===== src/rtl/bcd_serial_subtractor.sv =====
// Digit-serial BCD subtractor: A - B as magnitude plus sign, one digit per clock, LSD first.
// Latency N+1 edges (non-negative), 2N+1 (negative), 2 (invalid); start is only accepted in IDLE.
module bcd_serial_subtractor #(
    parameter int DIGIT_NUM = 8
) (
    input  logic                   clk,
    input  logic                   reset,
    input  logic                   start,
    input  logic [4*DIGIT_NUM-1:0] A,
    input  logic [4*DIGIT_NUM-1:0] B,
    output logic                   busy,
    output logic                   done,
    output logic [4*DIGIT_NUM-1:0] D,
    output logic                   neg,
    output logic                   invalid
);
    localparam int W  = 4 * DIGIT_NUM;
    localparam int IW = $clog2(DIGIT_NUM);

    typedef enum logic [1:0] {IDLE, RUN, NEGATE, DONE} state_t;

    state_t          state, state_nx;
    logic [W-1:0]    opa, opb, work, work_nx;
    logic [IW-1:0]   idx;
    logic            borrow, bad, last;
    logic [3:0]      cell_a, cell_b, cell_dig;
    logic [4:0]      diff, diff_fix;
    logic            cell_bo;

    function automatic logic has_bad_digit(input logic [W-1:0] v);
        logic r;
        r = 1'b0;
        for (int i = 0; i < DIGIT_NUM; i++)
            if (v[4*i +: 4] > 4'd9) r = 1'b1;
        return r;
    endfunction

    // Shared digit cell: NEGATE reuses it as 0 - work digit to form the ten's complement.
    always_comb begin
        cell_a   = (state == NEGATE) ? 4'd0 : opa[{idx, 2'b00} +: 4];
        cell_b   = (state == NEGATE) ? work[{idx, 2'b00} +: 4] : opb[{idx, 2'b00} +: 4];
        diff     = {1'b0, cell_a} - {1'b0, cell_b} - {4'b0000, borrow};
        diff_fix = diff + 5'd10;
        cell_bo  = diff[4];
        cell_dig = cell_bo ? diff_fix[3:0] : diff[3:0];
        work_nx  = work;
        work_nx[{idx, 2'b00} +: 4] = cell_dig;
        last     = (idx == IW'(DIGIT_NUM - 1));
    end

    always_ff @(posedge clk) begin
        if (reset) state <= IDLE;
        else       state <= state_nx;
    end

    always_comb begin
        state_nx = state;
        case (state)
            IDLE:    if (start) state_nx = RUN;
            RUN:     if (bad) state_nx = DONE;
                     else if (last) state_nx = cell_bo ? NEGATE : DONE;
            NEGATE:  if (last) state_nx = DONE;
            default: state_nx = IDLE;
        endcase
    end

    // A rejected operand spends its one RUN cycle idle, so busy stays low for it.
    always_comb begin
        busy = ((state == RUN) && !bad) || (state == NEGATE);
        done = (state == DONE);
    end

    always_ff @(posedge clk) begin
        if (reset) begin
            opa     <= '0;
            opb     <= '0;
            work    <= '0;
            idx     <= '0;
            borrow  <= 1'b0;
            bad     <= 1'b0;
            D       <= '0;
            neg     <= 1'b0;
            invalid <= 1'b0;
        end else begin
            case (state)
                IDLE: if (start) begin
                    opa    <= A;
                    opb    <= B;
                    bad    <= has_bad_digit(A) | has_bad_digit(B);
                    work   <= '0;
                    idx    <= '0;
                    borrow <= 1'b0;
                end
                RUN: if (bad) begin
                    D       <= '0;
                    neg     <= 1'b0;
                    invalid <= 1'b1;
                end else begin
                    work   <= work_nx;
                    idx    <= last ? '0 : idx + IW'(1);
                    borrow <= last ? 1'b0 : cell_bo;
                    if (last && !cell_bo) begin
                        D       <= work_nx;
                        neg     <= 1'b0;
                        invalid <= 1'b0;
                    end
                end
                NEGATE: begin
                    work   <= work_nx;
                    idx    <= last ? '0 : idx + IW'(1);
                    borrow <= last ? 1'b0 : cell_bo;
                    if (last) begin
                        D       <= work_nx;
                        neg     <= 1'b1;
                        invalid <= 1'b0;
                    end
                end
                default: ;
            endcase
        end
    end
endmodule


===== config.mk =====
export PLATFORM = ihp-sg13g2
export DESIGN_NAME = bcd_serial_subtractor
export DESIGN_NICKNAME = d
export VERILOG_FILES = /design/src/rtl/bcd_serial_subtractor.sv
export SDC_FILE = /design/constraint.sdc
export NUM_CORES = 1
export LEC_CHECK = 0
export ABC_AREA = 1
export BUFFER_PORTS_ARGS = -buffer_cell sg13g2_buf_2
export CAP_MARGIN = 25
export CORE_UTILIZATION = 25
export CTS_CLUSTER_SIZE = 7
export DETAILED_ROUTE_END_ITERATION = 8
export PLACE_DENSITY = 0.4
export SETUP_SLACK_MARGIN = 0.5
export SLEW_MARGIN = 40
export SYNTH_ARGS = -nofsm -noshare
export SYNTH_HDL_FRONTEND = slang
export SYNTH_SLANG_ARGS = --single-unit

===== constraint.sdc =====
create_clock -name clk -period 2.05 [get_ports clk]
set_clock_uncertainty 0.1 [all_clocks]
set_input_delay 0.205 -clock clk [delete_from_list [all_inputs] [get_ports clk]]
set_output_delay 0.205 -clock clk [all_outputs]
set_load 0.02 [all_outputs]

### Word-level counts from Yosys, hierarchy flattened

Cells that the tools add are included.

| word-level totals | value |
|---|---|
| flip-flop bits (word level) | 137 |
| output and inout port bits | 36 |

| operators by class | value |
|---|---|
| $add $sub $neg | 5 |
| reduce and logical (&&, ||, !) cells | 12 |
| multiplexer cells | 54 |
| bitwise gates (word level) | 1 |
| equal/unequal tests | 9 |
| shifts and indexed selects | 5 |
| magnitude comparators | 16 |

Operators by type and width:

| kind | count |
|---|---|
| 2-to-1 mux 32 bit | 5 |
| case mux 32 bit (3 select lines) | 1 |
| indexed part select 32 x 6 -> 4 bit | 3 |
| greater-than comparator 4 bit, second input constant | 16 |
| case mux 32 bit (2 select lines) | 1 |
| bitwise mux 32 bit | 1 |
| variable shift 4 x 7 -> 32 bit, first input constant | 1 |
| indexed part select 4 x 7 -> 32 bit | 1 |
| 2-to-1 mux 1 bit | 31 |
| 2-to-1 mux 4 bit | 3 |
| 2-to-1 mux 3 bit | 3 |
| case mux 3 bit (3 select lines) | 1 |
| AND reduction 3 bit | 3 |
| 2-to-1 mux 2 bit | 4 |
| negator 5 -> 7 bit | 1 |
| != test 2 bit, second input constant | 3 |
| case mux 2 bit (3 select lines) | 1 |
| subtractor 4 x 4 -> 5 bit | 1 |
| subtractor 5 x 1 -> 5 bit | 1 |
| adder 4 bit, second input constant | 1 |
| equality test 2 bit, second input constant | 2 |
| case mux 1 bit (2 select lines) | 2 |
| adder 3 x 1 -> 3 bit, second input constant | 1 |
| equality test 3 bit, second input constant | 1 |
| 12 further kinds | 14 |

### Logic depth before layout (Yosys ltp)

Gate-level depths: netlist of run 1.

| logic depth | value |
|---|---|
| depth in word-level cells | 13 |
| gate-level depth with buffers | 24 |

### Worst setup path after synthesis of run 1

Ideal clock, no wire load.

| timing path | value |
|---|---|
| path kind | flip-flop to flip-flop |
| from | register idx[1] |
| to | register D[19] |
| cell stages (with the launch flop) | 23 |
| path slack | 0.146 ns |
| library setup time | 0.126 ns |
| data arrival time | 1.678 ns |
| path buffers | 4 |
| path through | dfrbpq_1 > inv_4 > nor2_2 > buf_8 > a21oi_1 > nand3_1 > nand2_1 > a21oi_2 > a21oi_2 > nor2_2 > a21oi_2 > nand2_2 > nand2_2 > nand2_2 > nand3_1 > nand2_1 > nand2_2 > buf_8 > nor2b_2 > buf_8 > buf_8 > nand3_1 > a21oi_1 |

| on the way | value |
|---|---|
| longest elaborated chain between the ends | 11 |

RTL lines:

| what | RTL line | source |
|---|---|---|
| start: declaration | 24 | `logic [IW-1:0] idx;` |
| start signal: assignment | 100 | `idx <= last ? '0 : idx + IW'(1);` |
| start signal: assignment | 110 | `idx <= last ? '0 : idx + IW'(1);` |
| indexed part select 32 x 6 -> 4 bit, on equally long branches | 40, 41 |  |
| 2-to-1 mux 4 bit, on equally long branches | 40, 41 |  |
| subtractor 4 x 4 -> 5 bit | 42 | `diff = {1'b0, cell_a} - {1'b0, cell_b} - {4'b0000, borrow};` |
| subtractor 5 x 1 -> 5 bit | 42 |  |
| adder 4 bit | 43 | `diff_fix = diff + 5'd10;` |
| 2-to-1 mux 4 bit | 45 | `cell_dig = cell_bo ? diff_fix[3:0] : diff[3:0];` |
| indexed part select 4 x 7 -> 32 bit | 47 | `work_nx[{idx, 2'b00} +: 4] = cell_dig;` |
| bitwise mux 32 bit | 47 |  |
| 2-to-1 mux 32 bit | 102 | `if (last && !cell_bo) begin` |
| 2-to-1 mux 32 bit | 94 | `RUN: if (bad) begin` |
| case mux 32 bit (2 select lines) | 85 | `case (state)` |
| end signal: assignment | 103 | `D <= work_nx;` |
| end signal: assignment | 113 | `D <= work_nx;` |
| end: declaration | 13 | `output logic [4*DIGIT_NUM-1:0] D,` |

Several ways; a longest one is shown, not always the timed one. The select of a mux whose other input is x is not followed.
A chain may end at the register's enable or synchronous reset.

### Worst setup path in the final report of run 1

| timing path | value |
|---|---|
| from | register idx[1] |
| to | register D[14] |

The elaborated chain is that of the path after synthesis.

==> results of run 1 <==
## worst max-delay path, delay by kind of cell, from the launching register on
kind / cells / cell delay [ps]
AO/OA/AOI/OAI: 2 / 160
XOR/XNOR: 1 / 150
buffers and inverters: 6 / 540
flip-flops: 1 / 220
AND/OR/NAND/NOR: 12 / 840
## flip-flops by register name, summed over array words and instances (netlist names)
register,count
idx,3
opb,32
bad,1
state,2
work,32
neg,1
borrow,1
invalid,1
D,32
opa,32
## final cells by class
class | instances | share of cell area
repair buffers | 364 | 0.213
tie cells | 137 | 0.0503
clock inverters | 9 | 0.00248
flip-flops and latches | 137 | 0.340
multi-input cells | 618 | 0.289
inverters | 95 | 0.0286
clock buffers | 51 | 0.0769
## synthesized netlist by cell type
master / count
a21oi_1: 161
a21oi_2: 4
a221oi_1: 9
a22oi_1: 15
buf_1: 34
buf_16: 1
buf_2: 11
buf_4: 4
buf_8: 12
dfrbpq_1: 137
inv_1: 88
inv_2: 3
inv_4: 3
inv_8: 1
nand2_1: 137
nand2_2: 23
nand2b_1: 31
nand3_1: 88
nand4_1: 5
nor2_1: 26
nor2_2: 7
nor2b_1: 6
nor2b_2: 2
nor4_1: 1
o21ai_1: 99
or2_1: 1
tiehi: 1
xnor2_1: 2
xor2_1: 1
## per-stage QoR
step                      hold slack, ps  TNS, ps  setup slack (ps)   util
after floorplan                      164        0               190      -
after global routing                86.6   -12390              -256  0.370
after CTS                           45.3    -2210             -86.5  0.360
after global placement               179    -5970              -221  0.302
after detailed placement             179    -5940              -193  0.302
final                               86.6    -2570             -86.8  0.370
## layout by cell type, fill, tap and decap left out
cell type,n
tiehi,137
dlygate4sd3_1,64
nor2_2,12
inv_8,1
o21ai_1,99
a21oi_1,144
dfrbpq_1,134
nor2b_2,3
xor2_1,1
nor4_1,1
buf_2,132
dfrbpq_2,3
buf_16,19
inv_2,7
nor2_1,21
buf_4,16
a221oi_1,9
a21oi_2,21
nand2b_1,31
buf_1,119
xnor2_1,2
nand4_1,5
a22oi_1,15
buf_8,65
nor2b_1,5
nand2_2,48
inv_4,4
or2_1,1
nand3_1,88
nand2_1,112
inv_1,92
## repair_timing
item                                   4_1_cts  5_1_grt
pin swaps                                   18       33
setup endpoints to repair                   80       86
setup buffers                               34       17
endpoints found under the hold margin       64        0
gates resized for setup                     34       65
hold buffers                                64        0
## worst paths after layout
kind              startpoint        to  slack (ps)  cells past startpoint
hold / removal         reset  work[14]          90                      3
setup reg to reg      idx[1]     D[14]         -90                     21
hold reg to reg      opa[30]   opa[30]         180                      2
setup / recovery      idx[1]     D[14]         -90                     21
## power groups by stage
stage	logic, mW	clock network [mW]	registers, mW
2_1_floorplan	2.32	0	4.45
3_3_place_gp	4.00	0	4.50
3_5_place_dp	4.00	0	4.50
4_1_cts	4.45	3.42	4.47
5_1_grt	5.28	3.55	4.51
6_report	4.83	3.36	4.47
## per-layer routing
metal	wire length (um)	vias to the layer above	part of all wire	GRT usage
Metal3	16000	80	0.45	0.110
Metal2	19500	3312	0.54	0.160
Metal5	0	-	0	0
Metal4	410	0	0.011	0.000780
Metal1	-	4038	-	-
## cells by family after synthesis
| logic type | share of synthesized area |
|---|---|
| xor gates and xnor gates | 0.00323 |
| DFF | 0.497 |
| buffers and inverters | 0.0952 |
| AOI/OAI and AO/OA | 0.201 |
| other | 0.000538 |
| and+or+nand+nor | 0.203 |
==> flow_metrics.env, run 1 <==
export IMPL_outcome="finished with violations"
export IMPL_violations="fanout limit, setup timing"
export IMPL_slowest_stage="dfrbpq_2"
export IMPL_grt_pass1_wl_um=54200
export IMPL_track_usage=0.0664
export IMPL_drive_gt1_frac=0.235
export IMPL_drt_wl_total_um=36000
export IMPL_insertion_delay_ps=370
export IMPL_drt_iter0_markers=309
export IMPL_min_period_ps=2140
export IMPL_syn_area_sq_um=13500
export IMPL_fin_ws_ps=-86.8
export IMPL_dp_hpwl_um=27700
export IMPL_power_frac_seq=0.353
export IMPL_worst_ep_required_time_ps=2190
export IMPL_max_freq_ghz=0.468
export IMPL_dieArea_sq_um=71500
export IMPL_fin_cells=1411
export IMPL_dpl_cell_count=1236
export IMPL_drv_fanout=1
export IMPL_cts_tree="built"
export IMPL_core_sq_um=53500
export IMPL_cts_sinks=137
export IMPL_vias=7430
export IMPL_place_gp_congestion=0.514
export IMPL_ios=103
export IMPL_switching_share=0.303
export IMPL_synth_area_leaders="dfrbpq_1, a21oi_1, nand2_1"
export IMPL_power_switching_mw=3.83
export IMPL_synthCells=913
export IMPL_drv_slew=0
export IMPL_cts_buffers=49
export IMPL_cp_cell_sequence="inv_4, nor2_2, buf_2, buf_1, nand2_1, nor2b_1, nand2_1, nand3_1, nand2_2, nand2_2, a21oi_2, nand2_2, nor2b_2, xnor2_1, buf_2, nand3_1, buf_1, nand3_1, buf_4, nand3_1, a21oi_1"
export IMPL_synth_cell_type_count=29
export IMPL_pwr_share_comb=0.382
export IMPL_postPlaceCellArea_sq_um=16200
export IMPL_yosys_area_top_type_share=0.497
export IMPL_clockBufferDepth=3
export IMPL_ys_seq_area_frac=0.497
export IMPL_multi_input_area_sq_um=5700
export IMPL_crit_top_cell="nand3_1"
export IMPL_cp_slowest_stage_delay_ps=220
export IMPL_cts_root_buf="buf_8"
export IMPL_cp_arrival_ps=2280
export IMPL_post_route_period_util=1.04
export IMPL_finalPower_mw=12.7
export IMPL_grt_pass1_vias=7867
export IMPL_crit_type="flip-flop to flip-flop"
export IMPL_synth_area_per_cell_sq_um=14.8
export IMPL_p_leak_nw=2220
export IMPL_cp_start_kind="flip-flop"
export IMPL_tightestPinTransition_ps=312
export IMPL_setup_viol=53
export IMPL_grt_overflow_total=0
export IMPL_hold_violations=0
export IMPL_post_drt_via_cell_ratio=5.27
export IMPL_max_cap_viol_count=0
export IMPL_grt_max_degree=17
export IMPL_firstDrtPassIters=4
export IMPL_power_density_nw_per_um2=640
export IMPL_initial_utilization=0.253
export IMPL_cp_end_kind="flip-flop"
export IMPL_ys_warn_count=1
export IMPL_taps=0
export IMPL_min_path_type="primary input to flip-flop"
export IMPL_rsz0062_at_grt="true"
export IMPL_vdd_drop_max_mv=19.8
export IMPL_clk_pin_slew_ps=30
export IMPL_slew_headroom=0.876
export IMPL_drtAntennaViolNets=0
export IMPL_htreeDepth=5
export IMPL_crit_path_max_fanout=5
export IMPL_final_nets=1469
export IMPL_ys_ff_latch=137
export IMPL_portBuffers=102
export IMPL_rows=61
export IMPL_synth_largest_area_cell="dfrbpq_1"
export IMPL_diodes=0
export IMPL_drc=0
export IMPL_grt_antenna_before_repair=0
export IMPL_register_area_sq_um=6720
export IMPL_wl_per_cell_um=25.5
export IMPL_design_area_sq_um=19800
export IMPL_area_growth_pct=46.4
export IMPL_clockPowerShare=0.265
export IMPL_p_int_mw=8.82
export IMPL_chipHeight_um=267
export IMPL_nFillCells=3495
export IMPL_die_w_um=267
(Power assumes the default switching activity.)
==> inputs of run 2 (changes only) <==
Settings changed: CELL_PAD_IN_SITES_DETAIL_PLACEMENT set to 1, CELL_PAD_IN_SITES_GLOBAL_PLACEMENT set to 1, CORE_UTILIZATION 25 to 41, PLACE_DENSITY 0.4 to 0.76.
==> flow_metrics.env, run 2 (synthesis gave the netlist of run 1 again) <==
export IMPL_dpl_worst_slack_ps=-248
export IMPL_final_nets=1462
export IMPL_chipHeight_um=216
export IMPL_ios=103
export IMPL_firstDrtPassIters=5
export IMPL_wl_per_cell_um=27.9
export IMPL_post_route_period_util=1.16
export IMPL_vdd_drop_max_mv=21.5
export IMPL_worst_ep_required_time_ps=2200
export IMPL_slew_headroom=0.871
export IMPL_insertion_delay_ps=380
export IMPL_violations="fanout limit, setup timing"
export IMPL_grt_max_degree=17
export IMPL_drt_iter0_markers=355
export IMPL_final_cell_mix="tiehi, dfrbpq_1, buf_1, a21oi_1, buf_2"
export IMPL_cts_tree="built"
export IMPL_min_path_type="primary input to flip-flop"
export IMPL_taps=0
export IMPL_fin_cells=1403
export IMPL_clk_pin_slew_ps=20
export IMPL_metal4_length_um=1850
export IMPL_grt_pass1_wl_um=58700
export IMPL_dpl_cell_count=1229
export IMPL_wl_metal2_um=21600
export IMPL_cp_end_kind="flip-flop"
export IMPL_dieArea_sq_um=46900
export IMPL_tightestPinTransition_ps=325
export IMPL_layout_commonest_cell="tiehi"
export IMPL_fin_ws_ps=-325
export IMPL_drive_gt1_frac=0.230
export IMPL_outcome="finished with violations"
export IMPL_drv_slew=0
export IMPL_portBuffers=102
export IMPL_cts_root_buf="buf_8"
export IMPL_dr_wl_metal3_um=15700
export IMPL_setup_viol=59
export IMPL_dp_hpwl_um=26900
export IMPL_rsz0062_at_grt="true"
export IMPL_crit_path_max_fanout=8
export IMPL_diodes=0
export IMPL_cp_arrival_ps=2520
export IMPL_crit_type="flip-flop to flip-flop"
export IMPL_power_density_nw_per_um2=641
export IMPL_core_sq_um=32100
export IMPL_die_w_um=216
export IMPL_cts_sinks=137
export IMPL_grt_pass1_vias=8224
export IMPL_area_growth_pct=45.0
export IMPL_rows=47
export IMPL_drv_fanout=1
export IMPL_drc=0
export IMPL_nFillCells=2173
export IMPL_grt_antenna_before_repair=0
export IMPL_drtAntennaViolNets=0
export IMPL_hold_violations=0
export IMPL_post_drt_via_cell_ratio=5.69
export IMPL_cp_start_kind="flip-flop"
export IMPL_p_leak_nw=781
export IMPL_initial_utilization=0.420
export IMPL_vias=7981
export IMPL_htreeDepth=5
export IMPL_place_gp_congestion=0.542
export IMPL_cts_buffers=49
export IMPL_grt_overflow_total=0
export IMPL_finalPower_mw=12.6
export IMPL_max_freq_ghz=0.421
export IMPL_max_cap_viol_count=0
export IMPL_track_usage=0.108
export IMPL_utilization=0.609
export IMPL_min_period_ps=2370
export IMPL_drt_wl_total_um=39200
export IMPL_clockBufferDepth=3
==> run 2: cell count changes in the layout (fill, tap and decap cells not counted), moves of 3 or more <==
cell,previous run,this run
buf_2,132,128
buf_4,16,2
a21oi_1,144,131
buf_1,119,132
inv_1,92,96
a21oi_2,21,34
inv_2,7,4
==> run 2: layer usage <==
metal   up-vias  share of wire  global-route usage
Metal5        -              0                   0
Metal4        0          0.047             0.00383
Metal3      247           0.40               0.154
Metal2     3714           0.55               0.290
Metal1     4020              -                   -
==> run 2: area by class of cell <==
class / count / area (sq um) / share of cell area
flip-flops and latches: 137 / 6720 / 0.343
clock buffers: 50 / 1510 / 0.0772
repair buffers: 357 / 3960 / 0.202
tie cells: 137 / 994 / 0.0508
clock inverters: 9 / 49.0 / 0.00250
multi-input cells: 618 / 5790 / 0.296
inverters: 95 / 561 / 0.0286
==> run 2: power by group <==
part | switching (mW) | internal (mW) | total (mW)
sequential | 0.215 | 4.28 | 4.49
combinational | 2.69 | 2.05 | 4.73
clock | 1.00 | 2.33 | 3.33
total | 3.90 | 8.65 | 12.6
==> run 2: final timing paths <==
path         depth (start not counted)      end  startpoint  slack [ps]
max reg2reg                         21    D[19]      idx[0]        -320
min reg2reg                          2   opb[1]      opb[1]         190
max                                 21    D[19]      idx[0]        -320
min                                  4  opb[29]       start          50
==> run 2: repair_timing <==
item | 4_1_cts | 5_1_grt
hold endpoints to repair | 67 | 2
cloned | 0 | 0
setup endpoints to repair | 76 | 95
pin swaps | 36 | 45
hold buffers | 63 | 2
setup buffers | 29 | 21
gates resized for setup | 66 | 40
==> run 2: per-stage QoR <==
step	hold WS (ps)	TNS (ps)	cell area, sq um
floorplan	164	0	14500
global placement	180	-5600	16000
detailed placement	179	-9510	16000
CTS	3.06	-2810	19200
global route	34.9	-22250	19600
finish	45.5	-14780	19600
==> run 2: worst max-delay path: stages (launching register included) <==
cell	delay [ps]
dfrbpq_2	230
nor2_2	100
buf_8	100
buf_8	70
a21oi_2	60
nand3_1	150
o21ai_1	200
a21oi_2	130
nor2_2	100
a21oi_2	50
buf_2	90
nand2_2	40
nand2_2	60
nand2_2	50
nand3_1	90
nand2_1	70
nand2_2	80
nor2b_2	90
buf_2	110
buf_8	80
nand3_1	100
a21oi_1	80
==> inputs of run 3 (changes only) <==
Settings changed: CORE_MARGIN set to 24.
==> flow_metrics.env, run 3 (synthesis gave the netlist of run 1 again) <==
export IMPL_ios=103
export IMPL_worst_hold_path_endpoint="opb[24]"
export IMPL_dieArea_sq_um=52700
export IMPL_area_growth_pct=45.7
export IMPL_hold_violations=0
export IMPL_core_sq_um=32200
export IMPL_insertion_delay_ps=370
export IMPL_grt_pass1_vias=8147
export IMPL_post_route_period_util=1.11
export IMPL_worst_r2r_endpoint="D[2]"
export IMPL_crit_path_max_fanout=6
export IMPL_cp_start_kind="flip-flop"
export IMPL_die_w_um=229
export IMPL_p_leak_nw=784
export IMPL_r2r_slack_ps=-220
export IMPL_firstDrtPassIters=4
export IMPL_dpl_worst_slack_ps=-168
export IMPL_layout_commonest_cell="tiehi"
export IMPL_track_usage=0.0963
export IMPL_cts_root_buf="buf_8"
export IMPL_rows=47
export IMPL_register_area_sq_um=6720
export IMPL_drt_iter0_markers=326
export IMPL_cp_arrival_ps=2420
export IMPL_cts_tree="built"
export IMPL_vdd_drop_max_mv=13.7
export IMPL_drive_gt1_frac=0.244
export IMPL_fin_cells=1394
export IMPL_rsz0062_at_grt="true"
export IMPL_cp_end_kind="flip-flop"
export IMPL_min_delay_start="start"
export IMPL_portBuffers=102
export IMPL_reg2reg_from="idx[1]"
export IMPL_dp_hpwl_um=27200
export IMPL_tightestPinTransition_ps=372
export IMPL_power_density_nw_per_um2=645
export IMPL_cts_sinks=137
export IMPL_cts_buffers=49
export IMPL_cp_slowest_stage_delay_ps=230
export IMPL_final_cell_mix="tiehi, dfrbpq_1, a21oi_1, buf_2, buf_1"
export IMPL_initial_utilization=0.419
export IMPL_drt_wl_total_um=37900
export IMPL_drv_fanout=1
export IMPL_place_gp_congestion=0.514
export IMPL_chipHeight_um=229
export IMPL_worst_ep_required_time_ps=2190
export IMPL_post_drt_via_cell_ratio=5.56
export IMPL_vias=7747
export IMPL_reg2reg_depth=23
export IMPL_nFillCells=2186
export IMPL_crit_type="flip-flop to flip-flop"
export IMPL_htreeDepth=5
export IMPL_taps=0
export IMPL_min_period_ps=2270
export IMPL_cp_cell_sequence="inv_4, nor2_2, buf_2, nand2_2, nor2b_2, nand2_1, nand3_1, nand2_2, nand2_2, a21oi_2, nor2_2, buf_1, nor2b_2, xnor2_1, buf_2, buf_2, nand3_1, buf_4, buf_1, nand3_1, nand2_2, nand2_2, a21oi_1"
export IMPL_tns_ps=-8400
export IMPL_max_freq_ghz=0.440
export IMPL_setup_viol=58
export IMPL_fin_ws_ps=-222
export IMPL_violations="fanout limit, setup timing"
export IMPL_dpl_cell_count=1227
export IMPL_grt_pass1_wl_um=57600
export IMPL_slowest_stage="dfrbpq_2"
export IMPL_final_nets=1453
export IMPL_wl_per_cell_um=27.2
export IMPL_hold_path_depth=4
export IMPL_min_path_type="primary input to flip-flop"
export IMPL_outcome="finished with violations"
export IMPL_drc=0
export IMPL_slew_headroom=0.852
export IMPL_grt_antenna_before_repair=0
export IMPL_drv_slew=0
export IMPL_grt_overflow_total=0
export IMPL_grt_max_degree=17
export IMPL_diodes=0
export IMPL_finalPower_mw=12.7
export IMPL_clockBufferDepth=3
export IMPL_crit_top_cell="nand2_2"
export IMPL_multi_input_area_sq_um=5840
export IMPL_max_cap_viol_count=0
export IMPL_drtAntennaViolNets=0
export IMPL_clk_pin_slew_ps=20
run 3: changes by cell type in the layout (fill, tap and decap cells not counted), sizes merged:
| cell | previous run | this run |
|---|---|---|
| buf | 342 | 335 |
| dlygate4sd3 | 65 | 63 |
run 3: worst max-delay path by stage:
stage / start / to / slack (ps)
final: idx[1] / D[2] / -220
after global routing: idx[1] / D[13] / -360
after CTS: idx[1] / D[1] / -80
after detailed placement: idx[1] / D[10] / -170
after global placement: idx[0] / D[10] / -100
after floorplan: idx[0] / D[23] / 190
run 3: timing repair:
item	4_1_cts	5_1_grt
hold buffers	63	0
gates resized for setup	50	62
setup endpoints to repair	94	86
setup buffers	24	21
pin swaps	49	56
endpoints found under the hold margin	63	0
run 3: final cells by class:
type,instances,area share
clock buffer,50,0.0768
sequential,137,0.342
multi-input combinational,618,0.297
tie,137,0.0506
timing repair buffer,348,0.203
inverter,95,0.0283
clock inverter,9,0.00249
run 3: per-layer routing:
layer,GRT usage,up-vias,wire length (um)
Metal5,0,-,13
Metal4,0,2,872
Metal2,0.253,3604,21300
Metal3,0.144,145,15800
Metal1,-,3996,-
run 3: metrics by stage:
stage	utilization	cell area (sq um)	hold WS [ps]
6_report	0.610	19700	22.7
5_1_grt	0.610	19700	8.44
2_1_floorplan	-	14500	164
4_1_cts	0.594	19100	4.24
3_3_place_gp	0.499	16100	177
3_5_place_dp	0.499	16100	185
run 3: report_power, final:
part,switching [mW],internal [mW]
clock network,1.02,2.33
logic,2.71,2.14
registers,0.211,4.27
run 3: worst max-delay path: cells and delay by family (launching register included):
| kind | cells | cell delay (ps) |
|---|---|---|
| AOI/OAI and AO/OA | 2 | 150 |
| xor gates and xnor gates | 1 | 170 |
| buffers and inverters | 7 | 650 |
| DFF | 1 | 230 |
| and+or+nand+nor | 13 | 850 |
